<file path="src/rtl/mmul_result_collector_if.sv">
// Matrix handshake bundle between the result collector and its consumer.
// master drives data/valid, slave drives ready.
interface mmul_result_collector_if #(
  parameter int SLICE_W = 8
);
  logic [16*SLICE_W-1:0] m_data;
  logic                  m_valid;
  logic                  m_ready;

  modport master (
    output m_data,
    output m_valid,
    input  m_ready
  );

  modport slave (
    input  m_data,
    input  m_valid,
    output m_ready
  );
endinterface

</file>
<file path="src/rtl/mmul_result_collector.sv">
// Ping-pong collector: packs 4 Q16.16 elements into a 2x2 matrix.
// Optional partial-matrix timeout: define MMUL_COLLECTOR_TIMEOUT_EN.
module mmul_result_collector #(
  parameter int SLICE_W        = 8,
  parameter int TIMEOUT_CYCLES = 256
) (
  input  logic               clk,
  input  logic               rst,
  input  logic [SLICE_W-1:0] Resint_A,
  input  logic [SLICE_W-1:0] Resint_B,
  input  logic [SLICE_W-1:0] Resdec_A,
  input  logic [SLICE_W-1:0] Resdec_B,
  input  logic               out_rdy,
  mmul_result_collector_if.master m,
  output logic [1:0]         pending,
  output logic               ovf,
  input  logic               ovf_clr
`ifdef MMUL_COLLECTOR_TIMEOUT_EN
  ,
  output logic               tmo
`endif
);

  localparam int EW = 4*SLICE_W;

  typedef enum logic [1:0] {
    IDLE,
    COLLECT,
    STALL
  } state_t;

  state_t               state;
  logic [3:0][EW-1:0]   mem [2];
  logic [1:0]           full;
  logic                 wr_bank;
  logic                 rd_bank;
  logic [1:0]           wr_idx;

  logic [EW-1:0]        elem;
  logic                 pop;
  logic                 accept;
  logic                 drop;
  logic                 done;
  logic                 abort;
  logic [1:0]           full_n;
  logic                 rd_bank_n;
  logic [3:0][EW-1:0]   view_n;

  assign elem   = {Resint_A, Resint_B, Resdec_A, Resdec_B};
  assign pop    = m.m_valid & m.m_ready;
  assign accept = out_rdy & ~full[wr_bank];
  assign drop   = out_rdy & full[wr_bank];
  assign done   = accept & (wr_idx == 2'd3);

`ifdef MMUL_COLLECTOR_TIMEOUT_EN
  localparam int CW = $clog2(TIMEOUT_CYCLES + 1);
  logic [CW-1:0] cnt;

  assign abort = (state == COLLECT) & ~out_rdy &
                 (cnt == CW'(TIMEOUT_CYCLES - 1));
`else
  assign abort = 1'b0;
`endif

  // Outputs are registered from next-state, so m_data mirrors the bank
  // including an element landing in it on this same edge.
  always_comb begin
    full_n    = full;
    rd_bank_n = rd_bank ^ pop;
    if (pop)
      full_n[rd_bank] = 1'b0;
    if (done)
      full_n[wr_bank] = 1'b1;
    view_n = mem[rd_bank_n];
    if (accept && (wr_bank == rd_bank_n))
      view_n[~wr_idx] = elem;
  end

  always_ff @(posedge clk) begin
    if (rst) begin
      state     <= IDLE;
      mem       <= '{default: '0};
      full      <= '0;
      wr_bank   <= 1'b0;
      rd_bank   <= 1'b0;
      wr_idx    <= '0;
      m.m_valid <= 1'b0;
      m.m_data  <= '0;
      pending   <= '0;
      ovf       <= 1'b0;
`ifdef MMUL_COLLECTOR_TIMEOUT_EN
      cnt       <= '0;
      tmo       <= 1'b0;
`endif
    end else begin
      full      <= full_n;
      rd_bank   <= rd_bank_n;
      m.m_valid <= full_n[rd_bank_n];
      m.m_data  <= view_n;
      pending   <= {1'b0, full_n[0]} + {1'b0, full_n[1]};

      if (accept)
        mem[wr_bank][~wr_idx] <= elem;

      if (drop)
        ovf <= 1'b1;
      else if (ovf_clr)
        ovf <= 1'b0;

`ifdef MMUL_COLLECTOR_TIMEOUT_EN
      if (state != COLLECT || out_rdy || abort)
        cnt <= '0;
      else
        cnt <= cnt + 1'b1;

      if (abort)
        tmo <= 1'b1;
      else if (ovf_clr)
        tmo <= 1'b0;
`endif

      unique case (state)
        IDLE: begin
          if (accept) begin
            wr_idx <= 2'd1;
            state  <= COLLECT;
          end
        end
        COLLECT: begin
          if (abort) begin
            wr_idx <= '0;
            state  <= IDLE;
          end else if (accept) begin
            if (wr_idx == 2'd3) begin
              wr_idx  <= '0;
              wr_bank <= ~wr_bank;
              state   <= full[~wr_bank] ? STALL : IDLE;
            end else begin
              wr_idx <= wr_idx + 2'd1;
            end
          end
        end
        STALL: begin
          // Target bank freed by an earlier pop: usable on this edge.
          if (!full[wr_bank]) begin
            if (out_rdy) begin
              wr_idx <= 2'd1;
              state  <= COLLECT;
            end else begin
              state <= IDLE;
            end
          end
        end
        default: state <= IDLE;
      endcase
    end
  end

endmodule
</file>
<file path="src/flat_wrapper.sv">
// flat-port wrapper written by rule: the top's interface ports become plain ports
module mmul_result_collector_flat 
#(
  parameter int SLICE_W        = 8,
  parameter int TIMEOUT_CYCLES = 256
)
  (clk, rst, Resint_A, Resint_B, Resdec_A, Resdec_B, out_rdy, pending, ovf, ovf_clr, m_m_data, m_m_valid, m_m_ready);
  mmul_result_collector_if #(.SLICE_W(SLICE_W)) m_i ();
  input  logic clk;
  input  logic rst;
  input  logic [SLICE_W-1:0] Resint_A;
  input  logic [SLICE_W-1:0] Resint_B;
  input  logic [SLICE_W-1:0] Resdec_A;
  input  logic [SLICE_W-1:0] Resdec_B;
  input  logic out_rdy;
  output logic [1:0] pending;
  output logic ovf;
  input  logic ovf_clr;
  output wire logic [$bits(m_i.m_data)-1:0] m_m_data;
  output wire logic [$bits(m_i.m_valid)-1:0] m_m_valid;
  input wire logic [$bits(m_i.m_ready)-1:0] m_m_ready;
  assign m_m_data = m_i.m_data;
  assign m_m_valid = m_i.m_valid;
  assign m_i.m_ready = m_m_ready;
  mmul_result_collector #(.SLICE_W(SLICE_W), .TIMEOUT_CYCLES(TIMEOUT_CYCLES)) u_core (.clk(clk), .rst(rst), .Resint_A(Resint_A), .Resint_B(Resint_B), .Resdec_A(Resdec_A), .Resdec_B(Resdec_B), .out_rdy(out_rdy), .m(m_i), .pending(pending), .ovf(ovf), .ovf_clr(ovf_clr));
endmodule
</file>
<file path="config.mk">
export PLATFORM = ihp-sg13g2
export DESIGN_NAME = mmul_result_collector_flat
export DESIGN_NICKNAME = d
export VERILOG_FILES = /design/src/rtl/mmul_result_collector_if.sv /design/src/rtl/mmul_result_collector.sv /design/src/flat_wrapper.sv
export SDC_FILE = /design/constraint.sdc
export NUM_CORES = 1
export LEC_CHECK = 0
export ABC_AREA = 1
export CAP_MARGIN = 20
export CORE_UTILIZATION = 43
export CTS_BUF_LIST = sg13g2_buf_8 sg13g2_buf_16
export CTS_CLUSTER_DIAMETER = 50
export DETAILED_ROUTE_END_ITERATION = 7
export DONT_BUFFER_PORTS = 1
export SYNTH_ARGS = -nofsm -noshare
export SYNTH_HDL_FRONTEND = slang
export SYNTH_SLANG_ARGS = --single-unit
export TNS_END_PERCENT = 20
</file>
<file path="constraint.sdc">
create_clock -name clk -period 1.54 [get_ports clk]
set_clock_uncertainty 0.2 [all_clocks]
set_input_delay 0.077 -clock clk [delete_from_list [all_inputs] [get_ports clk]]
set_output_delay 0.077 -clock clk [all_outputs]
set_load 0.05 [all_outputs]
</file>
# --- Word level (Yosys, flattened, before mapping) ---
# Cells that the tools add are included.
word_totals:
  regBits: 396
  latch_bits: 0
  ramBits: 0
  rom_bits: 0
  inputBits: 37
  output_inout_bits: 132
  n_memories: 0
classes:
  addsub: 2
  multipliers: 0
  n_div: 0
  n_lt_le_gt_ge: 11
  eq_ne: 9
  shift: 0
  mux: 36
  bitwise_logic: 13
  n_reduce_logical: 11
op_table:
  columns: ["cell", "count"]
  rows:
  - ["$mux W128", 5]
  - ["$bwmux W256", 1]
  - ["$bwmux W128", 1]
  - ["$demux W128 S1", 1]
  - ["$demux W32 S2", 1]
  - ["$mux W32", 1]
  - ["$mux W2", 11]
  - ["$pmux W2 S3", 2]
  - ["$mux W1", 11]
  - ["$lt A1 B2 Y1 const B", 4]
  - ["$ne A2 B1 Y1 const B", 3]
  - ["$logic_and A1 B1 Y1", 5]
  - ["$reduce_and A5 Y1", 1]
  - ["$and A1 B1 Y1", 4]
  - ["$eq A2 B2 Y1 const B", 2]
  - ["$ge A2 B2 Y1 const B", 2]
  - ["$ne A2 B2 Y1 const B", 2]
  - ["$not A1 Y2", 2]
  - ["$not A2 Y2", 2]
  - ["$reduce_and A4 Y1", 1]
  - ["$lt A2 B3 Y1 const B", 1]
  - ["$reduce_and A3 Y1", 1]
  - ["$reduce_bool A3 Y1", 1]
  - ["$add A1 B1 Y2", 1]
  - ["other kinds (13)", 16]

# --- Logic depth before layout (Yosys ltp) ---
# Gate-level depths: netlist (run 1).
logic_depth:
  word_depth: 11
  mapped_depth: 12
  mapped_depth_nobuf: 8

# --- Worst setup path after synthesis (run 1) ---
# Ideal clock, no wire load.
synth_path:
  kind: "register -> register"
  from: "register, netlist name u_core.m.m_valid"
  to: "register, netlist name u_core.m.m_data[22]"
  setup_ns: 0.119
  arrival_time_ns: 1.172
  required_time_ns: 1.221
  setup_slack_ns: 0.048
  stages_incl_launch_ff: 12
  path_buffers: 4
  period_less_slack_ns: 1.492
  path_cell_list: "dfrbpq_1 -> nand3_1 -> nand2_2 -> buf_8 -> nand2_2 -> nand2_2 -> buf_8 -> nand3_1 -> buf_4 -> buf_8 -> nand2_1 -> nor2b_2"
synth_via:
  elab_chain_len: 8
  word_cells_on_any_way: 10
  cone_classes: "1 x eq/ne; 5 x mux; 3 x bitwise; 1 x reduce/logical"
synth_lines:
  columns: ["item", "line", "source"]
  rows:
  - ["$and A1 B1 Y1 (*)", "mmul_result_collector.sv:50", "assign pop = m.m_valid & m.m_ready;"]
  - ["$xor A1 B1 Y1 (*)", "mmul_result_collector.sv:69", "rd_bank_n = rd_bank ^ pop;"]
  - ["$not A1 Y2 (not written as such)", "mmul_result_collector.sv:74", "view_n = mem[rd_bank_n];"]
  - ["$mux W128 (not written as such) (3 in a row)", "mmul_result_collector.sv:74", null]
  - ["$bwmux W128", "mmul_result_collector.sv:76", "view_n[~wr_idx] = elem;"]
  - ["$mux W128 (*)", "mmul_result_collector.sv:75", "if (accept && (wr_bank == rd_bank_n))"]
# Mark *: on every way between the ends. The rest lies on a longest branch, timed or not. The select of a mux whose other input is x is not followed.
# A chain may end at the register's enable or synchronous reset.

# --- Final worst setup path (run 1) ---
layout_path:
  from: "register u_core.rd_bank"
  to: "register, netlist name u_core.m.m_data[20]"
layout_via:
  elab_chain_len: 7
  word_cells_on_any_way: 9
  cone_classes: "1 x eq/ne; 5 x mux; 2 x bitwise; 1 x reduce/logical"
layout_lines:
  columns: ["item", "line", "source"]
  rows:
  - ["from (decl)", "mmul_result_collector.sv:36", "logic rd_bank;"]
  - ["from (signal assigned)", "mmul_result_collector.sv:97", "rd_bank <= rd_bank_n;"]
  - ["$xor A1 B1 Y1 (*)", "mmul_result_collector.sv:69", null]
  - ["$not A1 Y2 (not written as such)", "mmul_result_collector.sv:74", null]
  - ["$mux W128 (not written as such) (3 in a row)", "mmul_result_collector.sv:74", null]
  - ["$bwmux W128", "mmul_result_collector.sv:76", null]
  - ["$mux W128 (*)", "mmul_result_collector.sv:75", null]
# Marks and branches as above.

==> results.md, run 1 <==
- Die Width: 323 microns
- Final Wtd Congestion: 0.480
- Register area share after synthesis: 54.5%
- Global route overflow: 0
- Worst Tran Pin Value: 0.336 ns
- CTS tree: built
- Most common cell after layout, fill and taps aside: tiehi
- Core area: 81400 sq um
- Req. time, crit path: 1.53 ns
- Worst skew pair latency: 0.32 ns
- Critical Path AT: 1.56 ns
- First-pass GRT wire length: 114000 microns
- Area growth syn-to-layout: 30.3%
- Commonest non-fill, non-tap cells in the layout: 396 x tiehi, 392 x dfrbpq_1, 380 x a21oi_1
- DP Area: 39200 sq um
- Area fraction of the dominant cell type after synthesis: 54.5%
- Worst IR Drop VDD: 12.9 mV
- Cts bufs inserted: 85
- Clk slew on worst S/H paths: 0.02 ns
- Largest net degree at the start of global routing: 17
- Max-fanout violation count: 1
- Sink Count: 396
- Leak: 2530 nW
- Drt via density: 5.53
- Final Cycle Share: 101%
- Hold slack: 0.0610 ns
- Top cells by area, synth: dfrbpq_1 55%, a21oi_1 9.9%, o21ai_1 6.7%
- Iteration-0 DRC count of the detailed router: 865
- Well tap count: 0
- Drt drc: 0
- Critical path fanouts, max: 8
- Top FF cell, synth: dfrbpq_1
- Filler cells: 4304
- Number of global-route vias before repair: 16200
- Synth Warn #: 1
- CP endpoint kind: flip-flop
- Status: finished, violations left
- Largest family of logic cells by synthesized area: simple AND/OR/NAND/NOR gates
- Register Area: 19400 sq um
- Post-synthesis cell type count: 27
- Simple-gate area share of the yosys netlist: 17.4%
- Failing checks: max-fanout violations, negative setup slack
- Critical Path Start Type: flip-flop
- Clk root buf: buf_16
- Synth Cell Area: 35600 sq um
- Die area: 104000 sq um
- Post-synthesis mux area share: 0%
- Post-route ant nets: 0
- Post-DP HPWL: 58100 microns
- Diode count: 0
- CP Class: reg -> reg
- Input/output buffers: 0
- Max-cap violation count: 0
- H-tree levels: 4
- Die height: 323 microns
- Number of cell rows: 75
- CTS max path bufs: 3
- Ports: 169
- Syn_area_per_cell: 15.9 sq um
- XOR/XNOR share of the synthesized area: 0.0408%
- Slew Limit Fails: 0
- DR pass1 iterations: 5
- Yosys reg bits: 396
- Multi-input gate area: 12400 sq um
- Final core occ: 57.0%
- Final setup vio count: 9
- Vias: 16300
- Compound-Gate Fraction of Synth Area: 16.7%
- Hold/Removal Path Class: in -> reg
- Design Power: 32.6 mW
- Rel. slew slack: 86.6%
- Total power density per cell area: 703 nW/um^2
- Final worst slack: -0.0211 ns
- Initial Util: 43.7%
- FMAX: 641 MHz
- Avg WL per Cell: 26.0 microns
- Initial antenna violation count: 0
- Pre-CTS WS: -0.189 ns
- Final Hold Viols: 0
- Final instance area: 46300 sq um
- Nets@finish: 2940
- Min Tclk post-route: 1.56 ns
- RSZ-0062 raised after global routing: true
- Mapped Cells: 2239
- Top cell type by total area after synthesis: dfrbpq_1
- Share of cells above drive strength 1: 17.1%
- Final WL: 76800 microns
- Total GRT Usage: 9.48%
routing by layer:
layer | GRT usage [%] | routed length (microns) | up-vias
Metal2 | 21.6 | 37600 | 7337
Metal3 | 16.5 | 36600 | 382
Metal5 | 0 | 0 | -
Metal1 | - | - | 8607
Metal4 | 0.196 | 2560 | 0
synth_stat cells, types with 30 or more instances:
master and n:
dfrbpq_1 396, a21oi_1 390, inv_1 270, o21ai_1 261, nand2_1 172, nor2b_1 159
nand4_1 128, nor2_1 108, nand2_2 104, buf_1 89, buf_2 69, buf_4 38
buf_8 30
critical path, stage by stage (launching register included):
cell and delay [ns]:
dfrbpq_2 0.19, nand3_1 0.13, buf_1 0.11, nand3_1 0.05, nand2_2 0.16, buf_1 0.12
buf_8 0.09, buf_8 0.08, buf_8 0.08, nand4_1 0.04, nand2_1 0.09, nor2b_2 0.08
path summary, 6_finish.rpt:
kind | depth (start not counted) | endpoint | startpoint | slack (ns)
worst max-delay path | 11 | u_core.m.m_data[20] | u_core.rd_bank | -0.02
worst min-delay path | 3 | u_core.ovf | out_rdy | 0.06
worst max register to register | 11 | u_core.m.m_data[20] | u_core.rd_bank | -0.02
worst min register to register | 2 | u_core.mem[242] | u_core.mem[242] | 0.08
final cells by class:
cell class	instances	area share, %
clock buffers	110	10.4
clock inverters	27	0.466
inverters	272	3.21
multi-input cells	1344	26.8
flip-flops and latches	396	41.9
tie cells	396	6.20
repair buffers	408	11.0
power by group:
group / switching, mW / internal (mW) / total [mW]
Clock: 4.00 / 10.1 / 14.1
Sequential: 0.564 / 14.5 / 15.1
Combinational: 1.84 / 1.57 / 3.41
cell families after synthesis:
| family | after synthesis |
|---|---|
| simple gates | 689 |
| flops | 396 |
| xor+xnor | 1 |
| buf+inv | 498 |
| compound gates | 654 |
| other cells | 1 |
flip-flops by register name (all words and copies together), names as in the netlist:
signal / count
u_core.mem: 256
u_core.m.m_valid: 1
u_core.wr_bank: 1
u_core.ovf: 1
u_core.state: 2
u_core.rd_bank: 1
u_core.wr_idx: 2
u_core.pending: 2
u_core.m.m_data: 128
u_core.full: 2
per-stage QoR:
stage | cells | TNS (ns)
6_report | 2953 | -0.0711
5_1_grt | 2953 | -4.92
4_1_cts | 2936 | -0.00568
3_5_place_dp | 2744 | -4.33
3_3_place_gp | 2741 | -0.546
2_1_floorplan | 2634 | 0
timing repair:
| action | 4_1_cts | 5_1_grt |
|---|---|---|
| resized for setup | 26 | 177 |
| pin swaps | 6 | 13 |
| setup endpoints to repair | 97 | 212 |
| hold buffers | 45 | 1 |
| endpoints found under the hold margin | 395 | 12 |
| setup buffers | 10 | 18 |
Power figures use the tool's default switching activity.
==> run 2, diff against run 1 <==
--- a/config.mk
+++ b/config.mk
@@ -7,6 +7,7 @@
 export LEC_CHECK = 0
 export ABC_AREA = 1
 export CAP_MARGIN = 20
+export CORE_MARGIN = 20
 export CORE_UTILIZATION = 43
 export CTS_BUF_LIST = sg13g2_buf_8 sg13g2_buf_16
 export CTS_CLUSTER_DIAMETER = 50
==> run 2 against run 1 <==
Effect of this change: the flow still finishes with violations (max-fanout violations, negative setup slack); cell count rose by 0.54%; die area rose by 3.1%; sequential power barely moved; register-to-register slack barely moved; global-route usage barely moved; design area barely moved; worst setup slack improved by 0.015 ns; clock power barely moved; flip-flop and latch count did not move; highest routed layer is now Metal5.
==> results.md, run 2 (synthesis results as in run 1) <==
- Status: finished, violations left (unchanged)
- Failing checks: max-fanout violations, negative setup slack (unchanged)
- R2R Path Start: u_core.wr_bank (was u_core.rd_bank)
- Most common cell after layout, fill and taps aside: tiehi (unchanged)
- Input/output buffers: 0 (unchanged)
- Final setup vio count: 1 (was 9)
- Switching Fraction: 19.6% (about the same)
- Clk root buf: buf_16 (unchanged)
- Post-Layout Cell Count: 2969 (was 2953)
- Total GRT Usage: 9.45% (was 9.48%)
- Die area: 107000 sq um (was 104000 sq um)
- P_int: 26.3 mW (was 26.2 mW)
- Rel. slew slack: 87.1% (was 86.6%)
- Critical Path AT: 1.54 ns (was 1.56 ns)
- Initial Util: 43.7% (unchanged)
- RR Endpoint: u_core.m.m_data[103] (was u_core.m.m_data[20])
- Clk slew on worst S/H paths: 0.02 ns (about the same)
- Vias: 16700 (was 16300)
- Hold endpoint: u_core.mem[234] (was u_core.ovf)
- Final WL: 79300 microns (was 76800 microns)
- Final Cycle Share: 100% (was 101%)
- Max-cap violation count: 0 (unchanged)
- Post-route ant nets: 0 (unchanged)
- Design Power: 32.8 mW (was 32.6 mW)
- Sink Count: 396 (unchanged)
- Critical path fanouts, max: 8 (unchanged)
- Iteration-0 DRC count of the detailed router: 832 (was 865)
- Drt drc: 0 (unchanged)
- Post-DP HPWL: 59600 microns (was 58100 microns)
- Share of cells above drive strength 1: 15.8% (was 17.1%)
- Hold Path Stages: 2 (was 3)
- CP endpoint kind: flip-flop (unchanged)
- Max FFs per register: 256 (unchanged)
- Critical Path Start Type: flip-flop (unchanged)
- Comb power frac: 10.2% (was 10.5%)
- Worst Tran Pin Value: 0.324 ns (was 0.336 ns)
- Clock power share: 43.7% (was 43.2%)
- Nets@finish: 2950 (was 2940)
- HP Start: u_core.mem[234] (was out_rdy)
- Cts bufs inserted: 86 (was 85)
- Avg WL per Cell: 26.7 microns (was 26.0 microns)
- First-pass GRT wire length: 118000 microns (was 114000 microns)
- Well tap count: 0 (unchanged)
- Commonest non-fill, non-tap cells in the layout: 396 x tiehi, 393 x dfrbpq_1, 389 x a21oi_1 (was 396 x tiehi, 392 x dfrbpq_1, 380 x a21oi_1)
- CP Class: reg -> reg (unchanged)
- Worst IR Drop VDD: 24.9 mV (was 12.9 mV)
- H-tree levels: 4 (unchanged)
- DR pass1 iterations: 5 (unchanged)
- CTS max path bufs: 3 (unchanged)
- Core area: 81400 sq um (unchanged)
- Worst skew pair latency: 0.32 ns (about the same)
- Largest regs: u_core.mem (256), u_core.m.m_data (128) (unchanged)
- FMAX: 647 MHz (was 641 MHz)
- Final worst slack: -0.00633 ns (was -0.0211 ns)
- Dpl cells: 2760 (was 2744)
- Most flops, register: u_core.mem (unchanged)
- Leak: 2530 nW (about the same)
- Drt via density: 5.61 (was 5.53)
- Setup TNS: -0.00633 ns (was -0.0711 ns)
- Number of global-route vias before repair: 16500 (was 16200)
- R2R depth: 11 (unchanged)
- Number of cell rows: 75 (unchanged)
- Area growth syn-to-layout: 30.4% (was 30.3%)
- Final core occ: 57.0% (about the same)
- Final Wtd Congestion: 0.498 (was 0.480)
- Largest net degree at the start of global routing: 17 (unchanged)
- CTS tree: built (unchanged)
- Ports: 169 (unchanged)
- Sequential share of power: 46.1% (was 46.4%)
- Die height: 328 microns (was 323 microns)
- Hold/Removal Path Class: reg -> reg (was in -> reg)
- Die Width: 328 microns (was 323 microns)
- Diode count: 0 (unchanged)
- Switching power: 6.44 mW (was 6.40 mW)
- Max-fanout violation count: 1 (unchanged)
- Slew Limit Fails: 0 (unchanged)
- RSZ-0062 raised after global routing: true (unchanged)
- Reg2reg setup slack: -0.006 ns (was -0.02 ns)
- Min Tclk post-route: 1.55 ns (was 1.56 ns)
- Req. time, crit path: 1.54 ns (was 1.53 ns)
- Initial antenna violation count: 7 (was 0)
- Total power density per cell area: 707 nW/um^2 (was 703 nW/um^2)
- Final Hold Viols: 0 (unchanged)
- Global route overflow: 0 (unchanged)
run 2: cell types whose count changed in the layout (fill, tap and decap cells not counted), moves of 2 or more:
cell           delta
nor2b_1           +9
a21oi_2           -9
buf_4             -9
a21oi_1           +9
inv_2             +2
inv_4             -6
nor2b_2           -9
buf_8             +9
buf_1            +33
buf_2            -14
inv_1             +7
dlygate4sd3_1     -6
run 2: worst max-delay path: stages (launching register included):
cell and delay, ns:
dfrbpq_2 0.21, inv_4 0.05, nor2_2 0.08, a21oi_2 0.05, nor2_2 0.10, buf_8 0.11, buf_4 0.12, buf_8 0.09
buf_1 0.09, nand4_1 0.17, nand2_2 0.09, nor2b_1 0.06
run 2: worst max path at each step:
stage | from | depth (start not counted) | endpoint | slack [ns]
after floorplan | u_core.m.m_valid | 11 | u_core.m.m_data[22] | 0.05
after global routing | u_core.wr_idx[1] | 6 | u_core.m.m_data[103] | -0.09
after CTS | u_core.m.m_valid | 16 | u_core.pending[0] | -0.02
final | u_core.wr_bank | 11 | u_core.m.m_data[103] | -0.006
after global placement | u_core.wr_bank | 9 | u_core.m.m_data[99] | -0.11
after detailed placement | u_core.m.m_valid | 10 | u_core.m.m_data[9] | -0.15
run 2: cell type report:
| type | count | area, sq um |
|---|---|---|
| timing repair buffer | 417 | 5110 |
| fill | 4263 | 35000 |
| inverter | 272 | 1490 |
| multi-input combinational | 1344 | 12400 |
| tie | 396 | 2870 |
| clock buffer | 114 | 4930 |
| clock inverter | 30 | 203 |
| sequential | 396 | 19400 |
run 2: power by group through the flow:
stage,clock [mW],sequential (mW),combinational [mW]
after floorplan,0,15.1,2.03
after global placement,0,15.2,2.63
after detailed placement,0,15.2,2.68
after CTS,14.4,15.1,2.91
after global routing,14.8,15.2,3.63
final,14.3,15.1,3.35
run 2: timing repair:
action                                 CTS  global route
setup endpoints to repair              214           234
pin swaps                               10            24
hold buffers                            37             1
endpoints found under the hold margin  395            10
gates resized for setup                 22           153
setup buffers                           17            15
run 2: per-stage QoR:
step           area, sq um  hold WS (ns)  setup WS (ns)
6_report             46400        0.0855       -0.00633
5_1_grt              46400        0.0727        -0.0887
3_5_place_dp         39300       -0.0637         -0.151
2_1_floorplan        38400       -0.0162         0.0483
3_3_place_gp         39300       -0.0647         -0.107
4_1_cts              45300        -0.415        -0.0214
run 2: per-layer routing:
layer   vias up  GRT usage, %  wire length (microns)
Metal5        -        0.0255                    204
Metal4       18        0.0238                   2740
Metal1     8614             -                      -
Metal3      434          16.8                  39100
Metal2     7584          21.3                  37300
==> run 3, diff against run 2 <==
--- a/config.mk
+++ b/config.mk
@@ -13,6 +13,8 @@
 export CTS_CLUSTER_DIAMETER = 50
 export DETAILED_ROUTE_END_ITERATION = 7
 export DONT_BUFFER_PORTS = 1
+export PLACE_DENSITY = 0.67
+export REMOVE_ABC_BUFFERS = 1
 export SYNTH_ARGS = -nofsm -noshare
 export SYNTH_HDL_FRONTEND = slang
 export SYNTH_SLANG_ARGS = --single-unit
==> run 3 against run 2 <==
Effect of this change: combinational power decreased by 6.0%; design area decreased by 1.8%; fmax decreased by 0.70%; the run still ends with max-fanout violations, negative setup slack unresolved; power decreased by 0.97%; hold slack got worse by 0.039 ns; core utilization decreased by 1.0 points; cell count decreased by 0.77%; wire length decreased by 1.3%; largest cell class unchanged; sequential share of layout area increased by 0.78 points.
==> results.md, run 3 (synthesis results as in run 1) <==
- Critical path fanouts, max: 8 (unchanged)
- Avg WL per Cell: 26.6 microns (was 26.7 microns)
- Post-DP HPWL: 59300 microns (was 59600 microns)
- Drt via density: 5.58 (was 5.61)
- Rel. slew slack: 87.5% (was 87.1%)
- Largest net degree at the start of global routing: 17 (unchanged)
- Initial Util: 43.7% (unchanged)
- Cell Chain, Critical Path: nand3_1 -> nand3_1 -> nand2_2 -> buf_2 -> buf_8 -> buf_16 -> buf_16 -> buf_8 -> nand4_1 -> nand2_1 -> nor2b_1 (was inv_4 -> nor2_2 -> a21oi_2 -> nor2_2 -> buf_8 -> buf_4 -> buf_8 -> buf_1 -> nand4_1 -> nand2_2 -> nor2b_1)
- Input/output buffers: 0 (unchanged)
- Largest stage delay on the critical path: 0.19 ns (was 0.21 ns)
- Filler cells: 4397 (was 4263)
- Pre-CTS WS: -0.0366 ns (was -0.151 ns)
- R2R Path Start: u_core.m.m_valid (was u_core.wr_bank)
- Final Cycle Share: 101% (was 100%)
- FMAX: 642 MHz (was 647 MHz)
- Nets@finish: 2930 (was 2950)
- Worst skew pair latency: 0.32 ns (about the same)
- Cts bufs inserted: 86 (unchanged)
- CTS tree: built (unchanged)
- Post-route ant nets: 0 (unchanged)
- Most common cell after layout, fill and taps aside: tiehi (unchanged)
- DR pass1 iterations: 4 (was 5)
- Sequential share of power: 46.5% (was 46.1%)
- Clk slew on worst S/H paths: 0.02 ns (about the same)
- Routed length on Metal2: 40200 microns (was 37300 microns)
- Min Tclk post-route: 1.56 ns (was 1.55 ns)
- Design Power: 32.5 mW (was 32.8 mW)
- R2R depth: 11 (unchanged)
- CP Class: reg -> reg (unchanged)
- Final WL: 78300 microns (was 79300 microns)
- Critical Path AT: 1.55 ns (was 1.54 ns)
- Metal3 Routed Length: 35000 microns (was 39100 microns)
- P_int: 26.1 mW (was 26.3 mW)
- Share of cells above drive strength 1: 15.2% (was 15.8%)
- Reg2reg setup slack: -0.02 ns (was -0.006 ns)
- Setup TNS: -0.0199 ns (was -0.00633 ns)
- Multi-input gate area: 12300 sq um (was 12400 sq um)
- Largest regs: u_core.mem (256), u_core.m.m_data (128) (unchanged)
- Req. time, crit path: 1.53 ns (was 1.54 ns)
- WL Metal4: 3110 microns (was 2740 microns)
- Total power density per cell area: 713 nW/um^2 (was 707 nW/um^2)
- First-pass GRT wire length: 118000 microns (about the same)
- Crit path depth: 11 (unchanged)
- Final Wtd Congestion: 0.498 (about the same)
- Well tap count: 0 (unchanged)
- Die area: 107000 sq um (unchanged)
- Vias: 16500 (was 16700)
- RSZ-0062 raised after global routing: true (unchanged)
- Max FFs per register: 256 (unchanged)
- Final setup vio count: 2 (was 1)
- H-tree levels: 4 (unchanged)
- Total GRT Usage: 9.45% (about the same)
- Number of cell rows: 75 (unchanged)
- Global route overflow: 0 (unchanged)
- Crit path buf inv count: 5 (unchanged)
- Switching power: 6.41 mW (was 6.44 mW)
- Worst IR Drop VDD: 29.6 mV (was 24.9 mV)
- Crit-path leading delay family: simple AND/OR/NAND/NOR gates (unchanged)
- RR Endpoint: u_core.m.m_data[114] (was u_core.m.m_data[103])
- Hold/Removal Path Class: in -> reg (was reg -> reg)
- Drt drc: 0 (unchanged)
- Worst Tran Pin Value: 0.314 ns (was 0.324 ns)
- Register Area: 19400 sq um (unchanged)
- Max-fanout violation count: 1 (unchanged)
- Leak: 2550 nW (was 2530 nW)
- CP endpoint kind: flip-flop (unchanged)
- Status: finished, violations left (unchanged)
- Sink Count: 396 (unchanged)
- Critical Path Start Type: flip-flop (unchanged)
- Clock power share: 43.8% (was 43.7%)
- CTS max path bufs: 3 (unchanged)
- Core area: 81400 sq um (unchanged)
- Switching Fraction: 19.7% (was 19.6%)
- Crit path to: u_core.m.m_data[114] (was u_core.m.m_data[103])
- Initial antenna violation count: 1 (was 7)
- Die height: 328 microns (unchanged)
- Iteration-0 DRC count of the detailed router: 845 (was 832)
- CP Launch Point: u_core.m.m_valid (was u_core.wr_bank)
- Final worst slack: -0.0173 ns (was -0.00633 ns)
- Ports: 169 (unchanged)
- Area growth syn-to-layout: 28.0% (was 30.4%)
- Diode count: 0 (unchanged)
- Max-cap violation count: 0 (unchanged)
- Slew Limit Fails: 0 (unchanged)
- Failing checks: max-fanout violations, negative setup slack (unchanged)
- Commonest non-fill, non-tap cells in the layout: 396 x tiehi, 393 x dfrbpq_1, 389 x a21oi_1 (unchanged)
- Die Width: 328 microns (unchanged)
- Most flops, register: u_core.mem (unchanged)
- Clk root buf: buf_16 (unchanged)
- Comb power frac: 9.7% (was 10.2%)
- Critical Path Slowest Stage Cell: dfrbpq_2 (unchanged)
- Final Hold Viols: 0 (unchanged)
- Number of global-route vias before repair: 16500 (about the same)
[run 3: how the worst min path moves through the flow]
stage,from,endpoint,slack (ns),cells after the start
after global placement,rst,u_core.ovf,-0.06,1
after global routing,out_rdy,u_core.ovf,0.03,3
after CTS,out_rdy,u_core.ovf,0.009,3
final,out_rdy,u_core.ovf,0.05,3
after floorplan,rst,u_core.ovf,-0.07,1
after detailed placement,rst,u_core.rd_bank,-0.05,1
[run 3: repair_timing]
item,4_1_cts,5_1_grt
setup buffers,2,8
hold endpoints to repair,396,0
pin swaps,1,14
cloned,0,0
hold buffers,42,0
setup endpoints to repair,23,206
resized for setup,7,79
[run 3: worst min-delay path: cells and delay by family]
kind / cells / cell delay (ns)
buf+inv: 1 / 0.37
compound gates: 1 / 0.05
simple gates: 1 / 0.03
[run 3: final cells by class]
cell class                 instances  share of cell area, %
sequential                       396                   42.6
clock buffer                     112                   10.7
inverter                         272                   3.27
timing repair buffer             397                   9.70
clock inverter                    29                  0.514
multi-input combinational       1344                   26.9
tie                              396                   6.31
[run 3: routing by layer]
layer	vias up	global-route usage (%)	part of all wire, %
Metal1	8582	-	-
Metal2	7374	23.2	51
Metal3	495	15.3	45
Metal4	2	0.111	4.0
Metal5	-	0	0.027
[run 3: per-stage QoR]
stage | instance area, sq um | cells | hold slack [ns] | utilization (%)
2_1_floorplan | 35900 | 2408 | -0.0703 | -
3_3_place_gp | 39300 | 2753 | -0.0550 | 48.3
3_5_place_dp | 39300 | 2755 | -0.0542 | 48.3
4_1_cts | 45100 | 2940 | 0.00945 | 55.4
5_1_grt | 45500 | 2946 | 0.0315 | 56.0
6_report | 45500 | 2946 | 0.0461 | 56.0
[run 3: power by group through the flow]
stage | Clock [mW] | Sequential [mW] | Combinational, mW
final | 14.2 | 15.1 | 3.15
after CTS | 14.3 | 15.1 | 2.92
after detailed placement | 0 | 15.2 | 2.75
after global placement | 0 | 15.2 | 2.71
after floorplan | 0 | 15.1 | 1.84
after global routing | 14.7 | 15.1 | 3.44
